File: config.mk
export PLATFORM = asap7
export DESIGN_NAME = fast_packet_decode_module_flat
export DESIGN_NICKNAME = d
export VERILOG_FILES = /design/src/rtl/fast_packet_decode_module_if.sv /design/src/rtl/fast_packet_decode_module.sv /design/src/flat_wrapper.sv
export SDC_FILE = /design/constraint.sdc
export NUM_CORES = 1
export LEC_CHECK = 0
export ABC_CLOCK_PERIOD_IN_PS = 630
export BUFFER_PORTS_ARGS = -buffer_cell BUFx2_ASAP7_75t_R
export CAP_MARGIN = 5
export CORE_UTILIZATION = 35
export CORNER = TC
export DETAILED_ROUTE_END_ITERATION = 6
export HOLD_SLACK_MARGIN = 10.0
export PLACE_DENSITY = 0.66
export SYNTH_ARGS = -nofsm -noshare
export SYNTH_HDL_FRONTEND = slang
export SYNTH_SLANG_ARGS = --single-unit
export TNS_END_PERCENT = 10
File: constraint.sdc
# times in ps, capacitances in fF
create_clock -name clk -period 630 [get_ports clk]
set_input_delay 94.5 -clock clk [delete_from_list [all_inputs] [get_ports clk]]
set_output_delay 94.5 -clock clk [all_outputs]
set_load 3 [all_outputs]
File: src/rtl/fast_packet_decode_module_if.sv
// rtl/fast_packet_decode_module_if.sv - byte-in / field-out handshake bundle for the FAST packet decoder
interface fast_packet_decode_module_if #(
    parameter int MAX_FIELD_BYTES = 5
);
    logic [7:0]                   byte_in;
    logic                         byte_valid;
    logic                         byte_ready;
    logic [7*MAX_FIELD_BYTES-1:0] field_data;
    logic                         field_valid;
    logic                         out_ready;
    logic                         field_is_head;
    logic                         field_msg_last;
    logic [1:0]                   msg_index;

    modport master (
        output byte_in, byte_valid, out_ready,
        input  byte_ready, field_data, field_valid, field_is_head, field_msg_last, msg_index
    );

    modport slave (
        input  byte_in, byte_valid, out_ready,
        output byte_ready, field_data, field_valid, field_is_head, field_msg_last, msg_index
    );
endinterface

File: src/rtl/fast_packet_decode_module.sv
// rtl/fast_packet_decode_module.sv - OPRA/FAST packet deframer and stop-bit field decoder
// Optional macro FAST_DEC_ERR_COUNT_EN builds a saturating 16-bit error counter on err_count.
module fast_packet_decode_module #(
    parameter int HEAD_BYTES      = 4,
    parameter int MAX_FIELD_BYTES = 5,
    parameter int MAX_MSGS        = 3,
    parameter int LEN_BITS        = 14
) (
    input  logic                            clk,
    input  logic                            rst_n,
    fast_packet_decode_module_if.slave      bus,
    output logic                            packet_done,
    output logic [1:0]                      msg_count,
    output logic                            err_pulse,
    output logic [2:0]                      err_code,
    output logic [15:0]                     err_count
);
    localparam int FW  = 7 * MAX_FIELD_BYTES;
    localparam int FCW = $clog2(MAX_FIELD_BYTES + 1);
    localparam int HCW = $clog2(HEAD_BYTES) + 1;
    localparam logic [FCW-1:0] FMAX  = FCW'(MAX_FIELD_BYTES);
    localparam logic [HCW-1:0] HLAST = HCW'(HEAD_BYTES - 1);
    localparam logic [1:0]     MMAX  = 2'(MAX_MSGS);
    localparam logic [7:0]     SOH   = 8'h01;
    localparam logic [7:0]     ETX   = 8'h03;

    typedef enum logic [2:0] {IDLE, HEAD, LEN, BODY, ERR} state_t;

    state_t              state, state_n;
    logic [FW-1:0]       acc, acc_n;
    logic [FCW-1:0]      fcnt, fcnt_n;
    logic [LEN_BITS-1:0] remaining, rem_n;
    logic [6:0]          len_hi, len_hi_n;
    logic                len_cnt, len_cnt_n;
    logic [HCW-1:0]      head_cnt, head_cnt_n;
    logic [1:0]          msg_cnt, msg_cnt_n;

    logic [FW-1:0]       fdata_q;
    logic                fvalid_q, fhead_q, flast_q;
    logic [1:0]          fidx_q;

    logic                take, stop;
    logic [7:0]          b;
    logic [FW-1:0]       acc_shift;
    logic [LEN_BITS-1:0] len_val, rem_dec;
    logic                emit, emit_head, emit_last, err_det, done;
    logic [FW-1:0]       emit_data;
    logic [2:0]          err_code_n;

    // IDLE and ERR never hold a pending field, so they always accept
    assign bus.byte_ready = (state == IDLE) || (state == ERR) || !fvalid_q || bus.out_ready;
    assign take      = bus.byte_valid && bus.byte_ready;
    assign b         = bus.byte_in;
    assign stop      = b[7];
    assign acc_shift = (acc << 7) | FW'(b[6:0]);
    assign len_val   = len_cnt ? LEN_BITS'({len_hi, b[6:0]}) : LEN_BITS'(b[6:0]);
    assign rem_dec   = remaining - LEN_BITS'(1);

    assign bus.field_data     = fdata_q;
    assign bus.field_valid    = fvalid_q;
    assign bus.field_is_head  = fhead_q;
    assign bus.field_msg_last = flast_q;
    assign bus.msg_index      = fidx_q;

    always_ff @(posedge clk or negedge rst_n) begin
        if (!rst_n) state <= IDLE;
        else        state <= state_n;
    end

    always_comb begin
        state_n    = state;
        acc_n      = acc;
        fcnt_n     = fcnt;
        rem_n      = remaining;
        len_hi_n   = len_hi;
        len_cnt_n  = len_cnt;
        head_cnt_n = head_cnt;
        msg_cnt_n  = msg_cnt;
        emit       = 1'b0;
        emit_head  = 1'b0;
        emit_last  = 1'b0;
        emit_data  = '0;
        err_det    = 1'b0;
        err_code_n = 3'd0;
        done       = 1'b0;
        if (take) begin
            case (state)
                IDLE: begin
                    if (b == SOH) begin
                        state_n    = HEAD;
                        head_cnt_n = '0;
                        msg_cnt_n  = '0;
                    end
                end
                HEAD: begin
                    emit      = 1'b1;
                    emit_head = 1'b1;
                    emit_data = FW'(b);
                    if (head_cnt == HLAST) begin
                        state_n   = LEN;
                        len_cnt_n = 1'b0;
                    end else begin
                        head_cnt_n = head_cnt + HCW'(1);
                    end
                end
                LEN: begin
                    if (!len_cnt && b == ETX) begin
                        done    = 1'b1;
                        state_n = IDLE;
                    end else if (!len_cnt && msg_cnt == MMAX) begin
                        err_det    = 1'b1;
                        err_code_n = 3'd4;
                    end else if (!stop) begin
                        if (len_cnt) begin
                            err_det    = 1'b1;
                            err_code_n = 3'd5;
                        end else begin
                            len_hi_n  = b[6:0];
                            len_cnt_n = 1'b1;
                        end
                    end else if (len_val == '0) begin
                        err_det    = 1'b1;
                        err_code_n = 3'd3;
                    end else begin
                        rem_n   = len_val;
                        acc_n   = '0;
                        fcnt_n  = '0;
                        state_n = BODY;
                    end
                end
                BODY: begin
                    rem_n = rem_dec;
                    if (fcnt == FMAX) begin
                        err_det    = 1'b1;
                        err_code_n = 3'd1;
                    end else if (!stop) begin
                        if (rem_dec == '0) begin
                            err_det    = 1'b1;
                            err_code_n = 3'd2;
                        end else begin
                            acc_n  = acc_shift;
                            fcnt_n = fcnt + FCW'(1);
                        end
                    end else begin
                        emit      = 1'b1;
                        emit_data = acc_shift;
                        acc_n     = '0;
                        fcnt_n    = '0;
                        if (rem_dec == '0) begin
                            emit_last = 1'b1;
                            msg_cnt_n = msg_cnt + 2'd1;
                            len_cnt_n = 1'b0;
                            state_n   = LEN;
                        end
                    end
                end
                ERR: begin
                    if (b == ETX) begin
                        state_n = IDLE;
                    end else if (b == SOH) begin
                        state_n    = HEAD;
                        head_cnt_n = '0;
                        msg_cnt_n  = '0;
                    end
                end
                default: state_n = IDLE;
            endcase
            if (err_det) state_n = ERR;
        end
    end

    always_ff @(posedge clk or negedge rst_n) begin
        if (!rst_n) begin
            acc         <= '0;
            fcnt        <= '0;
            remaining   <= '0;
            len_hi      <= '0;
            len_cnt     <= 1'b0;
            head_cnt    <= '0;
            msg_cnt     <= '0;
            fdata_q     <= '0;
            fvalid_q    <= 1'b0;
            fhead_q     <= 1'b0;
            flast_q     <= 1'b0;
            fidx_q      <= '0;
            packet_done <= 1'b0;
            msg_count   <= '0;
            err_pulse   <= 1'b0;
            err_code    <= '0;
        end else begin
            acc         <= acc_n;
            fcnt        <= fcnt_n;
            remaining   <= rem_n;
            len_hi      <= len_hi_n;
            len_cnt     <= len_cnt_n;
            head_cnt    <= head_cnt_n;
            msg_cnt     <= msg_cnt_n;
            packet_done <= done;
            err_pulse   <= err_det;
            if (done)    msg_count <= msg_cnt;
            if (err_det) err_code  <= err_code_n;
            if (emit) begin
                fvalid_q <= 1'b1;
                fdata_q  <= emit_data;
                fhead_q  <= emit_head;
                flast_q  <= emit_last;
                fidx_q   <= msg_cnt;
            end else if (bus.out_ready) begin
                fvalid_q <= 1'b0;
            end
        end
    end

`ifdef FAST_DEC_ERR_COUNT_EN
    always_ff @(posedge clk or negedge rst_n) begin
        if (!rst_n)                                err_count <= '0;
        else if (err_pulse && err_count != 16'hFFFF) err_count <= err_count + 16'd1;
    end
`else
    assign err_count = '0;
`endif
endmodule

File: src/flat_wrapper.sv
// flat-port wrapper written by rule: the top's interface ports become plain ports
module fast_packet_decode_module_flat 
#(
    parameter int HEAD_BYTES      = 4,
    parameter int MAX_FIELD_BYTES = 5,
    parameter int MAX_MSGS        = 3,
    parameter int LEN_BITS        = 14
)
  (clk, rst_n, packet_done, msg_count, err_pulse, err_code, err_count, bus_byte_in, bus_byte_valid, bus_out_ready, bus_byte_ready, bus_field_data, bus_field_valid, bus_field_is_head, bus_field_msg_last, bus_msg_index);
  fast_packet_decode_module_if #(.MAX_FIELD_BYTES(MAX_FIELD_BYTES)) bus_i ();
  input  logic clk;
  input  logic rst_n;
  output logic packet_done;
  output logic [1:0] msg_count;
  output logic err_pulse;
  output logic [2:0] err_code;
  output logic [15:0] err_count;
  input wire logic [$bits(bus_i.byte_in)-1:0] bus_byte_in;
  input wire logic [$bits(bus_i.byte_valid)-1:0] bus_byte_valid;
  input wire logic [$bits(bus_i.out_ready)-1:0] bus_out_ready;
  output wire logic [$bits(bus_i.byte_ready)-1:0] bus_byte_ready;
  output wire logic [$bits(bus_i.field_data)-1:0] bus_field_data;
  output wire logic [$bits(bus_i.field_valid)-1:0] bus_field_valid;
  output wire logic [$bits(bus_i.field_is_head)-1:0] bus_field_is_head;
  output wire logic [$bits(bus_i.field_msg_last)-1:0] bus_field_msg_last;
  output wire logic [$bits(bus_i.msg_index)-1:0] bus_msg_index;
  assign bus_i.byte_in = bus_byte_in;
  assign bus_i.byte_valid = bus_byte_valid;
  assign bus_i.out_ready = bus_out_ready;
  assign bus_byte_ready = bus_i.byte_ready;
  assign bus_field_data = bus_i.field_data;
  assign bus_field_valid = bus_i.field_valid;
  assign bus_field_is_head = bus_i.field_is_head;
  assign bus_field_msg_last = bus_i.field_msg_last;
  assign bus_msg_index = bus_i.msg_index;
  fast_packet_decode_module #(.HEAD_BYTES(HEAD_BYTES), .MAX_FIELD_BYTES(MAX_FIELD_BYTES), .MAX_MSGS(MAX_MSGS), .LEN_BITS(LEN_BITS)) u_core (.clk(clk), .rst_n(rst_n), .bus(bus_i), .packet_done(packet_done), .msg_count(msg_count), .err_pulse(err_pulse), .err_code(err_code), .err_count(err_count));
endmodule
File: asap7_excerpts/config.mk
# From asap7/config.mk (excerpt)
# A value set with ?= is a default, which the design's own settings replace.
export DONT_USE_CELLS          = *x1p*_ASAP7* *xp*_ASAP7*
export DONT_USE_CELLS          += SDF* ICG*
export IO_PLACER_H             ?= M4
export IO_PLACER_V             ?= M5
export MIN_ROUTING_LAYER       ?= M2
export MIN_CLK_ROUTING_LAYER   ?= M4
export MAX_ROUTING_LAYER       ?= M7
File: asap7_excerpts/tech.lef
# From asap7/lef/asap7_tech_1x_201209.lef (excerpt)
LAYER M1
  TYPE ROUTING ;
  DIRECTION VERTICAL ;
  PITCH 0.036 ;
  WIDTH 0.018 ;
END M1
LAYER M2
  TYPE ROUTING ;
  DIRECTION HORIZONTAL ;
  WIDTH 0.018 ;
  PITCH 0.045 0.036 ;
END M2
LAYER M3
  TYPE ROUTING ;
  DIRECTION VERTICAL ;
  PITCH 0.036 ;
  WIDTH 0.018 ;
END M3
LAYER M4
  TYPE ROUTING ;
  DIRECTION HORIZONTAL ;
  PITCH 0.048 ;
  WIDTH 0.024 ;
END M4
LAYER M5
  TYPE ROUTING ;
  DIRECTION VERTICAL ;
  PITCH 0.048 ;
  WIDTH 0.024 ;
END M5
LAYER M6
  TYPE ROUTING ;
  DIRECTION HORIZONTAL ;
  PITCH 0.064 ;
  WIDTH 0.032 ;
END M6
LAYER M7
  TYPE ROUTING ;
  DIRECTION VERTICAL ;
  PITCH 0.064 ;
  WIDTH 0.032 ;
  TYPE ROUTING ;
  DIRECTION VERTICAL ;
END M7
# From asap7/lef/asap7sc7p5t_28_R_1x_220121a.lef (excerpt)
SITE asap7sc7p5t
  CLASS CORE ;
  SIZE 0.054 BY 0.270 ;
END asap7sc7p5t
File: asap7_excerpts/setRC.tcl
# From asap7/setRC.tcl (excerpt)
# Resistance in kohm and capacitance in fF, per um of wire. Final timing uses extracted values instead.
set_layer_rc -layer M2 -resistance 4.62311E-02 -capacitance 1.84542E-01
set_layer_rc -layer M3 -resistance 3.63251E-02 -capacitance 1.53955E-01
set_layer_rc -layer M4 -resistance 2.03083E-02 -capacitance 1.89434E-01
set_layer_rc -layer M5 -resistance 1.93005E-02 -capacitance 1.71593E-01
set_layer_rc -layer M6 -resistance 1.18619E-02 -capacitance 1.76146E-01
set_layer_rc -layer M7 -resistance 1.25311E-02 -capacitance 1.47030E-01
set_wire_rc -signal -resistance 3.23151E-02 -capacitance 1.73323E-01
set_wire_rc -clock -resistance 5.13971E-02 -capacitance 1.44549E-01
File: asap7_excerpts/cells.lib
/* Parts of the Liberty data used for synthesis and timing (excerpt, values as in the source).
   Cells: for some kinds of gate, the type with the most total area after synthesis of run 1. It
   also covers part of the worst setup path after synthesis of run 1. Delay tables are given for
   some arcs of that path, cut to the rows and columns near its slews and loads. Further tables are
   examples, with their first few index points only. Units and nominal conditions, the same in each
   file, are given once. Other cells, attributes and tables are omitted. */
/* asap7/lib/NLDM/asap7sc7p5t_AO_RVT_TT_nldm_211120.lib.gz */
library (asap7sc7p5t_AO_RVT_TT_nldm_211120) {
  delay_model : table_lookup;
  capacitive_load_unit (1,ff);
  leakage_power_unit : "1pW";
  time_unit : "1ps";
  voltage_unit : "1V";
  input_threshold_pct_fall : 50;
  input_threshold_pct_rise : 50;
  nom_temperature : 25;
  nom_voltage : 0.7;
  output_threshold_pct_fall : 50;
  output_threshold_pct_rise : 50;
  slew_lower_threshold_pct_fall : 10;
  slew_lower_threshold_pct_rise : 10;
  slew_upper_threshold_pct_fall : 90;
  slew_upper_threshold_pct_rise : 90;
  operating_conditions (PVT_0P7V_25C) {
    process : 1;
    temperature : 25;
    voltage : 0.7;
  }
  power_lut_template (power_template_7x7_x1) {
    variable_1 : input_transition_time;
    variable_2 : total_output_net_capacitance;
  }
  cell (AO21x1_ASAP7_75t_R) {
    area : 0.08748;
    leakage_power () {
      value : 121.333;
    }
    pin (Y) {
      direction : output;
      function : "(A1 * A2) + (B)";
      internal_power () {
        related_pin : "B";
        when : "(!A1 * !A2)";
        rise_power (power_template_7x7_x1) {
          index_1 ("5, 10");
          index_2 ("0.72, 1.44, 2.88");
          values ( \
            "0.101072, 0.105126, 0.108445", \
            "0.096912, 0.100737, 0.104178" \
          );
        }
      }
    }
    pin (A1) {
      direction : input;
      capacitance : 0.556025;
    }
    pin (A2) {
      direction : input;
      capacitance : 0.57002;
    }
    pin (B) {
      direction : input;
      capacitance : 0.570737;
    }
  }
}
/* asap7/lib/NLDM/asap7sc7p5t_INVBUF_RVT_TT_nldm_220122.lib.gz */
library (asap7sc7p5t_INVBUF_RVT_TT_nldm_211120) {
  lu_table_template (delay_template_7x7_x1) {
    variable_1 : input_net_transition;
    variable_2 : total_output_net_capacitance;
  }
  cell (BUFx12f_ASAP7_75t_R) {
    area : 0.26244;
    pin (Y) {
      direction : output;
      function : "A";
      timing () {
        related_pin : "A";
        timing_sense : positive_unate;
        timing_type : combinational;
        cell_fall (delay_template_7x7_x1) {
          index_1 ("5, 10, 20, 40, 80");
          index_2 ("5.76, 11.52, 23.04");
          values ( \
            "16.2531, 18.6136, 22.5512", \
            "18.1214, 20.4883, 24.4453", \
            "21.6225, 23.9807, 27.9103", \
            "27.5888, 30.0249, 34.0631", \
            "35.7581, 38.3931, 42.6129" \
          );
        }
      }
    }
    pin (A) {
      direction : input;
      capacitance : 2.34288;
    }
  }
  cell (INVx1_ASAP7_75t_R) {
    area : 0.04374;
    leakage_power () {
      value : 51.1588;
    }
    pin (Y) {
      direction : output;
      function : "!A";
    }
    pin (A) {
      direction : input;
      capacitance : 0.619928;
    }
  }
}
/* asap7/lib/NLDM/asap7sc7p5t_OA_RVT_TT_nldm_211120.lib.gz */
library (asap7sc7p5t_OA_RVT_TT_nldm_211120) {
  lu_table_template (delay_template_7x7_x1) {
    variable_1 : input_net_transition;
    variable_2 : total_output_net_capacitance;
  }
  cell (OA211x2_ASAP7_75t_R) {
    area : 0.11664;
    pin (Y) {
      direction : output;
      function : "(A1 * B * C) + (A2 * B * C)";
      timing () {
        related_pin : "A2";
        timing_sense : positive_unate;
        timing_type : combinational;
        cell_fall (delay_template_7x7_x1) {
          index_1 ("5, 10, 20, 40");
          index_2 ("1.44, 2.88, 5.76");
          values ( \
            "31.5578, 35.5282, 41.8861", \
            "32.887, 36.8456, 43.1907", \
            "35.7935, 39.7477, 46.1009", \
            "42.454, 46.3592, 52.7151" \
          );
        }
      }
    }
    pin (A1) {
      direction : input;
      capacitance : 0.488092;
    }
    pin (A2) {
      direction : input;
      capacitance : 0.516908;
    }
    pin (B) {
      direction : input;
      capacitance : 0.393812;
    }
    pin (C) {
      direction : input;
      capacitance : 0.404454;
    }
  }
  cell (OAI21x1_ASAP7_75t_R) {
    area : 0.11664;
    pin (Y) {
      direction : output;
      function : "(!A1 * !A2) + (!B)";
      timing () {
        related_pin : "A2";
        timing_sense : negative_unate;
        timing_type : combinational;
        cell_rise (delay_template_7x7_x1) {
          index_1 ("10, 20");
          index_2 ("0.72, 1.44, 2.88, 5.76");
          values ( \
            "11.6909, 14.5349, 20.1832, 31.3675", \
            "14.1583, 17.2087, 22.8561, 34.0502" \
          );
        }
      }
    }
    pin (A1) {
      direction : input;
      capacitance : 1.1124;
    }
    pin (A2) {
      direction : input;
      capacitance : 0.952497;
    }
    pin (B) {
      direction : input;
      capacitance : 1.25069;
    }
  }
  cell (OAI22x1_ASAP7_75t_R) {
    area : 0.1458;
    leakage_power () {
      value : 175.944;
    }
    pin (Y) {
      direction : output;
      function : "(!A1 * !A2) + (!B1 * !B2)";
    }
    pin (A1) {
      direction : input;
      capacitance : 1.07027;
    }
    pin (A2) {
      direction : input;
      capacitance : 1.2082;
    }
    pin (B1) {
      direction : input;
      capacitance : 0.978748;
    }
    pin (B2) {
      direction : input;
      capacitance : 1.12179;
    }
  }
}
/* asap7/lib/NLDM/asap7sc7p5t_SEQ_RVT_TT_nldm_220123.lib */
library (asap7sc7p5t_SEQ_RVT_TT_nldm_220123) {
  power_lut_template (passive_power_template_7x1) {
    variable_1 : input_transition_time;
  }
  cell (DFFASRHQNx1_ASAP7_75t_R) {
    area : 0.37908;
    leakage_power () {
      value : 288.555;
    }
    pin (QN) {
      direction : output;
      function : "IQN";
    }
    pin (CLK) {
      direction : input;
      capacitance : 0.462899;
      internal_power () {
        when : "(!D * !RESETN * !SETN * !QN)";
        rise_power (passive_power_template_7x1) {
          index_1 ("5, 10");
          values ( \
            "0.267014, 0.264108" \
          );
        }
      }
    }
    pin (D) {
      direction : input;
      capacitance : 0.561679;
    }
    pin (RESETN) {
      direction : input;
      capacitance : 0.73979;
    }
    pin (SETN) {
      direction : input;
      capacitance : 1.07945;
    }
    ff (IQN,IQNN) {
      clear : "!SETN";
      clocked_on : "CLK";
      next_state : "!D";
      preset : "!RESETN";
    }
  }
}
/* asap7/lib/NLDM/asap7sc7p5t_SIMPLE_RVT_TT_nldm_211120.lib.gz */
library (asap7sc7p5t_SIMPLE_RVT_TT_nldm_211120) {
  lu_table_template (delay_template_7x7_x1) {
    variable_1 : input_net_transition;
    variable_2 : total_output_net_capacitance;
  }
  cell (NOR3x2_ASAP7_75t_R) {
    area : 0.2916;
    pin (Y) {
      direction : output;
      function : "(!A * !B * !C)";
      timing () {
        related_pin : "C";
        timing_sense : negative_unate;
        timing_type : combinational;
        cell_fall (delay_template_7x7_x1) {
          index_1 ("40, 80");
          index_2 ("2.88, 5.76");
          values ( \
            "26.1585, 31.8341", \
            "35.5253, 42.9806" \
          );
        }
      }
    }
    pin (A) {
      direction : input;
      capacitance : 2.66285;
    }
    pin (B) {
      direction : input;
      capacitance : 2.60414;
    }
    pin (C) {
      direction : input;
      capacitance : 2.40228;
    }
  }
  cell (OR3x1_ASAP7_75t_R) {
    area : 0.08748;
    pin (Y) {
      direction : output;
      function : "(A) + (B) + (C)";
      timing () {
        related_pin : "C";
        timing_sense : positive_unate;
        timing_type : combinational;
        cell_fall (delay_template_7x7_x1) {
          index_1 ("10, 20, 40");
          index_2 ("0.72, 1.44, 2.88, 5.76");
          values ( \
            "29.074, 32.6708, 38.621, 48.8835", \
            "31.1625, 34.7543, 40.6799, 50.9759", \
            "34.8504, 38.4776, 44.4442, 54.7112" \
          );
        }
      }
    }
    pin (A) {
      direction : input;
      capacitance : 0.591509;
    }
    pin (B) {
      direction : input;
      capacitance : 0.553062;
    }
    pin (C) {
      direction : input;
      capacitance : 0.553348;
    }
  }
  cell (OR5x1_ASAP7_75t_R) {
    area : 0.11664;
    pin (Y) {
      direction : output;
      function : "(A) + (B) + (C) + (D) + (E)";
      timing () {
        related_pin : "E";
        timing_sense : positive_unate;
        timing_type : combinational;
        cell_fall (delay_template_7x7_x1) {
          index_1 ("5, 10");
          index_2 ("1.44, 2.88, 5.76");
          values ( \
            "49.9858, 57.2298, 69.0952", \
            "51.051, 58.3369, 70.1981" \
          );
        }
      }
    }
    pin (A) {
      direction : input;
      capacitance : 0.516661;
    }
    pin (B) {
      direction : input;
      capacitance : 0.469667;
    }
    pin (C) {
      direction : input;
      capacitance : 0.468006;
    }
    pin (D) {
      direction : input;
      capacitance : 0.468636;
    }
    pin (E) {
      direction : input;
      capacitance : 0.505944;
    }
  }
}
# Yosys cells after proc, flatten, opt, wreduce, memory -nomap -nowiden

Index checks and enable logic that the tools add are counted.

Add/sub/neg operators: 4
Equal/unequal tests: 28
Multiplexer cells: 92
Bitwise gates (word level): 5
Reduce and logical (&&, ||, !) cells: 23

Operators with widths:

| kind                                                                   | count |
|---|---|
| 28-bit 2-to-1 mux                                                      | 7 |
| 35-bit 2-to-1 mux                                                      | 3 |
| 3-bit 2-to-1 mux                                                       | 28 |
| 14-bit 2-to-1 mux                                                      | 5 |
| 35-bit case mux with 2 select lines                                    | 1 |
| 28-bit case mux with 2 select lines                                    | 1 |
| 35-bit by 7-bit bitwise OR with 35-bit output                          | 1 |
| 1-bit 2-to-1 mux                                                       | 31 |
| 14-bit zero test                                                       | 2 |
| 14-bit case mux with 2 select lines                                    | 1 |
| 2-bit != test (second input constant)                                  | 9 |
| 6-bit AND reduction                                                    | 3 |
| 8-bit AND reduction                                                    | 2 |
| 3-bit case mux with 5 select lines                                     | 1 |
| 2-bit 2-to-1 mux                                                       | 7 |
| 14-bit by 1-bit subtractor with 14-bit output (second input constant)  | 1 |
| 3-bit case mux with 2 select lines                                     | 2 |
| 3-bit by 2-bit equality test with 1-bit output (second input constant) | 3 |
| 3-bit case mux with 3 select lines                                     | 1 |
| 9-bit AND reduction                                                    | 1 |
| 3-bit nonzero test                                                     | 3 |
| 8-bit by 1-bit equality test with 1-bit output (second input constant) | 1 |
| 8-bit by 2-bit equality test with 1-bit output (second input constant) | 1 |
| 4-bit by 3-bit != test with 1-bit output (second input constant)       | 2 |
| 20 further kinds                                                       | 35 |

Register bits: 108
Input bits: 12

# Depth between registers and ports, before layout

Gate-level depths: netlist of run 1.

Depth in word-level cells: 10
Gate-level depth with buffers: 10
Mapped depth without buffers: 8

# Worst setup path before layout of run 1

Ideal clock, no wire load.

Path type: input-to-reg
Start: input port bus_byte_in[2]
End: register u_core.acc[10]
Setup time: 28.6 ps
Arrival: 344.9 ps
Setup slack: 256.5 ps
Stages: 8
Path buffers: 2
Path through: OR5x1 OR3x1 OA211x2 OAI21x1 NOR3x2 BUFx12f BUFx12f OAI21x1

Word-level cells in the longest chain between the ends: 4
Elaborated cells between the ends (all ways): 7
Classes of those cells: 3 x eq/ne; 1 x mux; 3 x reduce/logical

RTL lines:

| what                                                                                       | RTL line                                                           | text |
|---|---|---|
| start: declaration                                                                         | flat_wrapper.sv:18                                                 | `input wire logic [$bits(bus_i.byte_in)-1:0] bus_byte_in;` |
| 14-bit 2-to-1 mux / 8-bit by 2-bit equality test with 1-bit output (equally long branches) | fast_packet_decode_module.sv:56, fast_packet_decode_module.sv:107  |  |
| 14-bit zero test / 1-bit logical AND (equally long branches)                               | fast_packet_decode_module.sv:121, fast_packet_decode_module.sv:107 |  |
| 2-bit != test (no line)                                                                    | -                                                                  |  |
| 8-bit AND reduction (no line) *                                                            | -                                                                  |  |
| end signal: assignment                                                                     | fast_packet_decode_module.sv:191                                   | `acc <= acc_n;` |
| end: declaration                                                                           | fast_packet_decode_module.sv:30                                    | `logic [FW-1:0] acc, acc_n;` |

Mark *: on every way between the ends. The rest lies on a longest branch, timed or not.
A chain may end at the register's enable or synchronous reset.

# Worst setup path in the final report of run 1

Start: register u_core.state[0]
End: register u_core.acc[8]

Word-level cells in the longest chain between the ends: 6
Elaborated cells between the ends (all ways): 17
Classes of those cells: 9 x eq/ne; 1 x mux; 7 x reduce/logical

RTL lines:

| what                                                          | RTL line                        | text |
|---|---|---|
| start: declaration                                            | fast_packet_decode_module.sv:29 | `state_t state, state_n;` |
| start signal: assignment                                      | fast_packet_decode_module.sv:67 | `else state <= state_n;` |
| 3-bit equality test / 3-bit zero test (equally long branches) | fast_packet_decode_module.sv:51 | `assign bus.byte_ready = (state == IDLE) \|\| (state == ERR) \|\| !fvalid_q \|\| bus.out_ready;` |
| 1-bit logical OR (3 in series)                                | fast_packet_decode_module.sv:51 |  |
| 1-bit logical AND                                             | fast_packet_decode_module.sv:52 | `assign take = bus.byte_valid && bus.byte_ready;` |
| 8-bit AND reduction (no line)                                 | -                               |  |

Several ways; a longest one is shown, not always the timed one.

# Use of the excerpt's cells after synthesis of run 1

Cells by type:

| cell                          | count | area (um^2) |
|---|---|---|
| DFFASRHQNx1                   | 108   | 40.941 |
| AO21x1                        | 42    | 3.674 |
| OAI22x1                       | 25    | 3.645 |
| OAI21x1                       | 30    | 3.499 |
| INVx1                         | 77    | 3.368 |
| OR3x1                         | 31    | 2.712 |
| OA211x2                       | 12    | 1.400 |
| BUFx12f                       | 3     | 0.787 |
| OR5x1                         | 4     | 0.467 |
| NOR3x2                        | 1     | 0.292 |
| types not in the excerpt (30) | 213   | 20.733 |
| all cells                     | 546   | 81.517 |

# Worst setup path after synthesis of run 1, arc by arc

Ideal clock, no wire load.

Path type: input-to-reg
Input arrival: 94.5 ps

Arc by arc:

| cell    | pins    | edges        | input transition (ps) | fanout | load (fF) | arc delay (ps) | arrival at the output (ps) |
|---|---|---|---|---|---|---|---|
| OR5x1   | E to Y  | fall to fall | 0.0                   | 4      | 2.25      | 53.0           | 147.5 |
| OR3x1   | C to Y  | fall to fall | 27.2                  | 2      | 1.80      | 37.6           | 185.0 |
| OA211x2 | A2 to Y | fall to fall | 19.2                  | 4      | 2.64      | 38.9           | 223.9 |
| OAI21x1 | A2 to Y | fall to rise | 19.7                  | 5      | 4.95      | 30.8           | 254.7 |
| NOR3x2  | C to Y  | rise to fall | 53.6                  | 4      | 3.97      | 31.7           | 286.4 |
| BUFx12f | A to Y  | fall to fall | 32.7                  | 10     | 9.42      | 26.9           | 313.4 |
| BUFx12f | A to Y  | fall to fall | 11.6                  | 10     | 9.52      | 20.2           | 333.6 |
| OAI21x1 | A2 to Y | fall to rise | 11.0                  | 1      | 0.56      | 11.3           | 344.9 |

Arrival: 344.9 ps
Required time: 601.4 ps
Setup slack: 256.5 ps

==> implementation parameters, run 1 <==
Parameter                              Value

Die
  Chip height    17.3 um
  Starting density of the core    a little over a third
  Core Region    between 200 and 250 um^2
  I/O pin total    76
  Die extent in x    approximately 17 um
  Area of the die    between 200 and 300 um^2
  Standard-cell rows    56

Placed design
  HPWL after DPL    around 1200 um
  Total of buffers placed on input and output ports    59
  Pre-CTS WS    168 ps
  Last weighted congestion value of the routability-driven placer    approximately 0.57

Critical path
  CP top delay family    simple AND/OR/NAND/NOR gates
  Critical path type    reg -> reg
  Required time at the endpoint of the critical path    about 680 ps
  Maximum fanout encountered on the critical timing path    21
  CP Cell Sequence    INVx1 > AND3x1 > AND2x2 > AND5x2 > NOR3x2 > BUFx3 > OAI21x1
  Data arrival time of the worst path    509 ps
  Buf+Inv Stages, Crit Path    2
  Type of destination of the critical path    register
  Worst Setup Start Kind    register
  Highest cell delay on the worst timing path    approximately 85 ps
  Worst path slowest cell    DFFASRHQNx1

Final layout
  Combined area of the multi-input logic cells    between 30 and 40 um^2
  Top library cells by usage in the layout, fill and taps aside    DFFASRHQNx1, TIEHIx1, INVx1
  Fillers    1,164
  Share of post-route cells with drive strength above 1    approximately 23%
  Area taken by flip-flops and latches    40.9 um^2
  Layout area overhead    13.5%
  Layout net count    ~700
  Antenna Cells    0

Synth
  Post-Synthesis Mean Instance Area    0.149 um^2
  Cell count after synthesis    546
  Summed instance area of the synthesized netlist    between 80 and 90 um^2
  Share of async-settable or async-resettable flops after synthesis    100%
  Top area cells in the synthesized netlist    DFFASRHQNx1, AO21x1, OAI22x1
  Post-synthesis sequential area ratio    about half
  Number of storage elements in the synthesis netlist    between 100 and 150
  Library cell occupying the most area in the post-synthesis netlist    DFFASRHQNx1
  Count of cell types in the netlist    40
  Top cell type's share of synthesized area    between 50 and 60%
  Synth warn    1
  Post-synth top flop    DFFASRHQNx1

Clock tree
  Clock latency at the later pin of the worst-skew pair    between 60 and 70 ps
  Quantity of gates resized following cts    0
  Clock-pin slew reported for the worst setup and hold paths after clock tree synthesis    ~30 ps
  Cell chosen for the clock root    BUFx4
  Number of levels in the clock H-tree    3
  Maximum clock insertion buffer count    2
  CTS Hold Bufs    0
  Clock sink count    108
  Setup fix buffers added after clock tree synthesis    0
  Clock tree from TritonCTS    built
  Cts bufs inserted    9

Timing
  Transition time of the tightest slew-check pin    around 320 ps
  Post-layout minimum cycle time    461 ps
  Fin Setup TNS    0 ps
  Max Clk Rate    2170 MHz
  Final setup margin    ~170 ps
  Relative slew slack    0.300%
  Hold violation count in the final report    0
  RSZ-0062 raised after global routing    no
  Final number of max-transition violations    0
  Number of endpoints failing setup at the final stage    0
  Share of the cycle needed by the critical path after routing    73.2%
  Hold_ws    between 40 and 50 ps
  Worst clock skew    between 5 and 6 ps

Outcome
  Status    finished clean

Power and ir drop
  Leakage power    58.7 nW
  Worst-case vdd ir drop    between 2 and 2.5 mV
  Pwr dens    between 8000 and 9000 mW/mm^2

Hold path
  Class of the tightest hold or removal check    in -> async

GRT
  Largest net degree at the start of global routing    between 100 and 150
  Total routing resource utilization after global routing    under 10%
  M4 Resource Use GR    between 1.5 and 2%
  GR Util M3    14.3%
  Global Route M2 Usage    ~15%
  Global route hottest layer    M2
  First-pass GRT wire length    around 2600 um
  Remaining Overflow, GRT    0
  Number of global-route vias before repair    roughly 5,100

Detailed routing
  Total DRC errors in the routed layout    0
  Number of vias per cell after detailed routing    6.88
  Routed vias    approximately 5,600
  Drt first-iter violations    ~170
  DR WL/cell    about 2.0 um
  Drt first pass iters    3
  DRT antenna net count    0
  Final WL    between 1500 and 2000 um

Run
  Max-Cap Viols    0
==> cell usage after synthesis, drive strengths merged, types with 2 or more instances <==
library cell / instances
AND4: 11
AO32: 7
AO21: 49
OA21: 29
OAI21: 30
NOR2: 21
OA211: 12
AND2: 11
NAND2: 17
AO22: 2
DFFASRHQN: 108
NOR3: 2
OAI22: 25
BUF: 45
XOR2: 4
AOI21: 13
OR4: 2
AND5: 6
AO221: 2
INV: 78
AND3: 24
OR3: 32
OR2: 7
OR5: 4
==> area by class of cell <==
class	count	area share (%)
Clock buffer	12	1.34
Multi-Input combinational cell	313	35.7
Tap cell	112	3.53
Inverter	78	3.72
Sequential cell	108	44.2
Clock inverter	3	0.299
Tie cell	124	5.86
Timing Repair Buffer	65	5.29
==> registers in the layout (all words and copies together), names as in the netlist, 2 cells and up <==
| register | cells |
|---|---|
| u_core.len_hi | 7 |
| u_core.bus.msg_index | 2 |
| u_core.msg_count | 2 |
| u_core.msg_cnt | 2 |
| u_core.head_cnt | 3 |
| u_core.err_code | 3 |
| u_core.remaining | 14 |
| u_core.state | 3 |
| u_core.acc | 28 |
| u_core.bus.field_data | 35 |
| u_core.fcnt | 3 |
==> through the flow <==
step	instance area, um^2	total power, W	util (%)	std cells
after global placement	91.0	0.000698	39.5	800
final	92.6	0.000795	40.2	815
after global routing	92.6	0.000826	40.2	815
after detailed placement	91.0	0.000699	39.5	800
after CTS	92.6	0.000799	40.2	815
after floorplan	86.9	0.000634	-	668
==> kinds of logic after synthesis <==
| family | synth area share (%) |
|---|---|
| and+or+nand+nor | 16.2 |
| xor gates and xnor gates | 0.805 |
| other | 0.107 |
| DFF | 50.2 |
| AOI/OAI and AO/OA | 23.6 |
| buffers and inverters | 9.12 |
==> power breakdown <==
part	switching [W]	leakage, nW	internal [W]
clock network	0.0000654	1.78	0.0000370
registers	0.0000890	17.6	0.000291
logic	0.000169	39.4	0.000143
total	0.000324	58.7	0.000471
==> path summary, 6_finish.rpt <==
path	start	endpoint	slack [ps]	cells past startpoint
setup / recovery	u_core.state[0]$_DFFE_PN0P_	u_core.acc[8]$_DFFE_PN0P_	169	7
hold / removal	rst_n	u_core.bus.field_data[29]$_DFFE_PN0P_	40	2
setup reg to reg	u_core.state[0]$_DFFE_PN0P_	u_core.acc[8]$_DFFE_PN0P_	169	7
min in group clk	bus_out_ready	u_core.bus.field_valid$_DFFE_PN0P_	50	3
max in group asynchronous	rst_n	u_core.remaining[10]$_DFFE_PN0P_	486	2
hold reg to reg	u_core.bus.field_data[20]$_DFFE_PN0P_	u_core.bus.field_data[20]$_DFFE_PN0P_	56	1
==> routing by layer <==
layer / routed length (um) / part of all wire (%)
M4: 122 / 7.5
M5: 46 / 2.8
M3: 845 / 52
M7: 0 / 0
M2: 616 / 38
M6: 0 / 0
Power figures use the tool's default switching activity.
==> inputs of run 2 (changes only) <==
Settings changed: ABC_CLOCK_PERIOD_IN_PS 630 to 400, PLACE_DENSITY 0.66 to 0.68.
Clock period 630 ps to 400 ps, I/O delays scaled along.
==> implementation parameters, run 2 (synthesized netlist as in run 1, its figures left out) <==
Parameter                              Value

Detailed routing
  Number of vias per cell after detailed routing    6.72
  Drt first pass iters    2
  Routed vias    ~5,600
  DR WL/cell    1.97 um
  Total DRC errors in the routed layout    0
  Drt first-iter violations    approximately 170
  DRT antenna net count    0
  Final WL    roughly 1700 um

Timing
  Max Clk Rate    about 2700 MHz
  Post-layout minimum cycle time    376 ps
  RSZ-0062 raised after global routing    no
  Share of the cycle needed by the critical path after routing    between 90% and 100%
  Transition time of the tightest slew-check pin    ~160 ps
  Number of endpoints failing setup at the final stage    0
  Hold violation count in the final report    0
  Worst clock skew    roughly 5.5 ps
  Relative slew slack    about half
  Final number of max-transition violations    0
  Fin Setup TNS    0 ps

Clock tree
  Number of levels in the clock H-tree    3
  Maximum clock insertion buffer count    2
  Quantity of gates resized following cts    0
  Cell chosen for the clock root    BUFx4
  Clock sink count    between 100 and 150
  Clock-pin slew reported for the worst setup and hold paths after clock tree synthesis    about 31 ps
  Clock tree from TritonCTS    built
  Clock latency at the later pin of the worst-skew pair    a little under 70 ps
  Cts bufs inserted    9

Power and ir drop
  Cell-internal power    between 0.0007 and 0.0008 W
  Proportion of power drawn by the clock network    between 10% and 20%
  PnR Total Power    0.00129 W
  Portion of total power attributed to combinational logic    between 40% and 50%
  Pwr dens    between 10,000 and 15,000 mW/mm^2
  Fraction of power spent switching nets    between 40% and 50%
  Part of the total power dissipated in sequential elements    between 40% and 50%
  Switching power    0.000522 W
  Leakage power    ~63 nW
  Worst-case vdd ir drop    approximately 3.6 mV

Outcome
  Status    finished clean

Final layout
  Top library cells by usage in the layout, fill and taps aside    DFFASRHQNx1, TIEHIx1, INVx1
  Fillers    roughly 1,200
  Layout area overhead    16.6%
  Share of post-route cells with drive strength above 1    about a quarter
  Layout net count    737
  Antenna Cells    0
  Flip-flop count of the largest register after layout    35

Die
  Starting density of the core    between 30% and 40%
  Core Region    230 um^2
  Chip height    ~17 um
  Standard-cell rows    56
  I/O pin total    76
  Area of the die    about 300 um^2
  Die extent in x    about 17 um

Hold path
  Class of the tightest hold or removal check    in -> reg

GRT
  M4 Resource Use GR    roughly 2.2%
  Largest net degree at the start of global routing    51
  First-pass GRT wire length    2610 um
  Total routing resource utilization after global routing    just under 7%
  Global route hottest layer    M2
  Number of global-route vias before repair    just over 5,000
  GR Util M3    between 10 and 15%
  Remaining Overflow, GRT    0
  Global Route M2 Usage    between 10% and 20%

Critical path
  Critical path type    reg -> reg
  Type of destination of the critical path    register
  Required time at the endpoint of the critical path    approximately 450 ps
  Data arrival time of the worst path    between 400 and 500 ps
  Worst Setup Start Kind    register
  Maximum fanout encountered on the critical timing path    21

Placed design
  Total of buffers placed on input and output ports    59
  HPWL after DPL    about 1200 um
  Last weighted congestion value of the routability-driven placer    about 0.57

Run
  Max-Cap Viols    0
[run 2: cell types whose count changed in the layout (fill, tap and decap cells not counted), sizes merged]
cell  delta
INV      +2
BUF     +24
[run 2: metal layers]
layer	vias up	share of wire (%)	wire, um
M7	-	0	0
M6	0	0.060	1
M5	2	3.0	50
M4	68	8.7	145
M3	316	51	844
M2	3169	37	615
M1	2094	-	-
[run 2: power by group through the flow]
stage | clock network, W | registers [W] | logic [W]
CTS | 0.000175 | 0.000584 | 0.000532
global placement | 0 | 0.000593 | 0.000527
floorplan | 0 | 0.000576 | 0.000423
finish | 0.000172 | 0.000584 | 0.000530
detailed placement | 0 | 0.000593 | 0.000531
global route | 0.000184 | 0.000593 | 0.000558
[run 2: worst paths after layout]
path | from | end | slack, ps | cells past startpoint
hold reg to reg | u_core.bus.field_data[34]$_DFFE_PN0P_ | u_core.bus.field_data[34]$_DFFE_PN0P_ | 56 | 1
max in group asynchronous | rst_n | u_core.remaining[10]$_DFFE_PN0P_ | 258 | 3
setup reg to reg | u_core.remaining[2]$_DFFE_PN0P_ | u_core.acc[8]$_DFFE_PN0P_ | 24 | 8
hold / removal | bus_byte_in[0] | u_core.bus.field_data[0]$_DFFE_PN0P_ | 21 | 2
setup / recovery | u_core.remaining[2]$_DFFE_PN0P_ | u_core.acc[8]$_DFFE_PN0P_ | 24 | 8
min in group asynchronous | rst_n | u_core.bus.field_data[30]$_DFFE_PN0P_ | 23 | 2
[run 2: stage by stage]
stage / setup slack (ps) / hold slack (ps) / utilization, % / cell area [um^2] / cells
final: 24.0 / 21.0 / 41.3 / 95.1 / 841
after global routing: 13.8 / 15.9 / 41.3 / 95.1 / 841
after global placement: 18.3 / 57.8 / 40.5 / 93.3 / 824
after CTS: 25.7 / 11.1 / 41.2 / 94.9 / 839
after detailed placement: 15.9 / 57.7 / 40.5 / 93.3 / 824
after floorplan: 40.0 / 38.8 / - / 86.9 / 668
[run 2: what timing repair did]
item,CTS,global route
endpoints found under the setup margin,0,0
setup buffers,0,0
hold buffers,0,2
hold endpoints to repair,0,9
[run 2: final cells by class]
cell class              instances  area [um^2]  area share (%)
clock buffers                  10         1.12            1.18
clock inverters                 5        0.539           0.567
inverters                      78         3.44            3.62
multi-input cells             313         33.1            34.8
flip-flops and latches        108         40.9            43.1
well taps                     112         3.27            3.44
tie cells                     124         5.42            5.71
repair buffers                 91         7.26            7.64
[run 2: critical path: stages (launching register included)]
cell and delay (ps):
DFFASRHQNx1 76, AND5x2 46, BUFx3 27, AND3x1 30, OR2x2 21, AND5x2 46
NOR3x2 47, BUFx3 42, OAI21x1 13
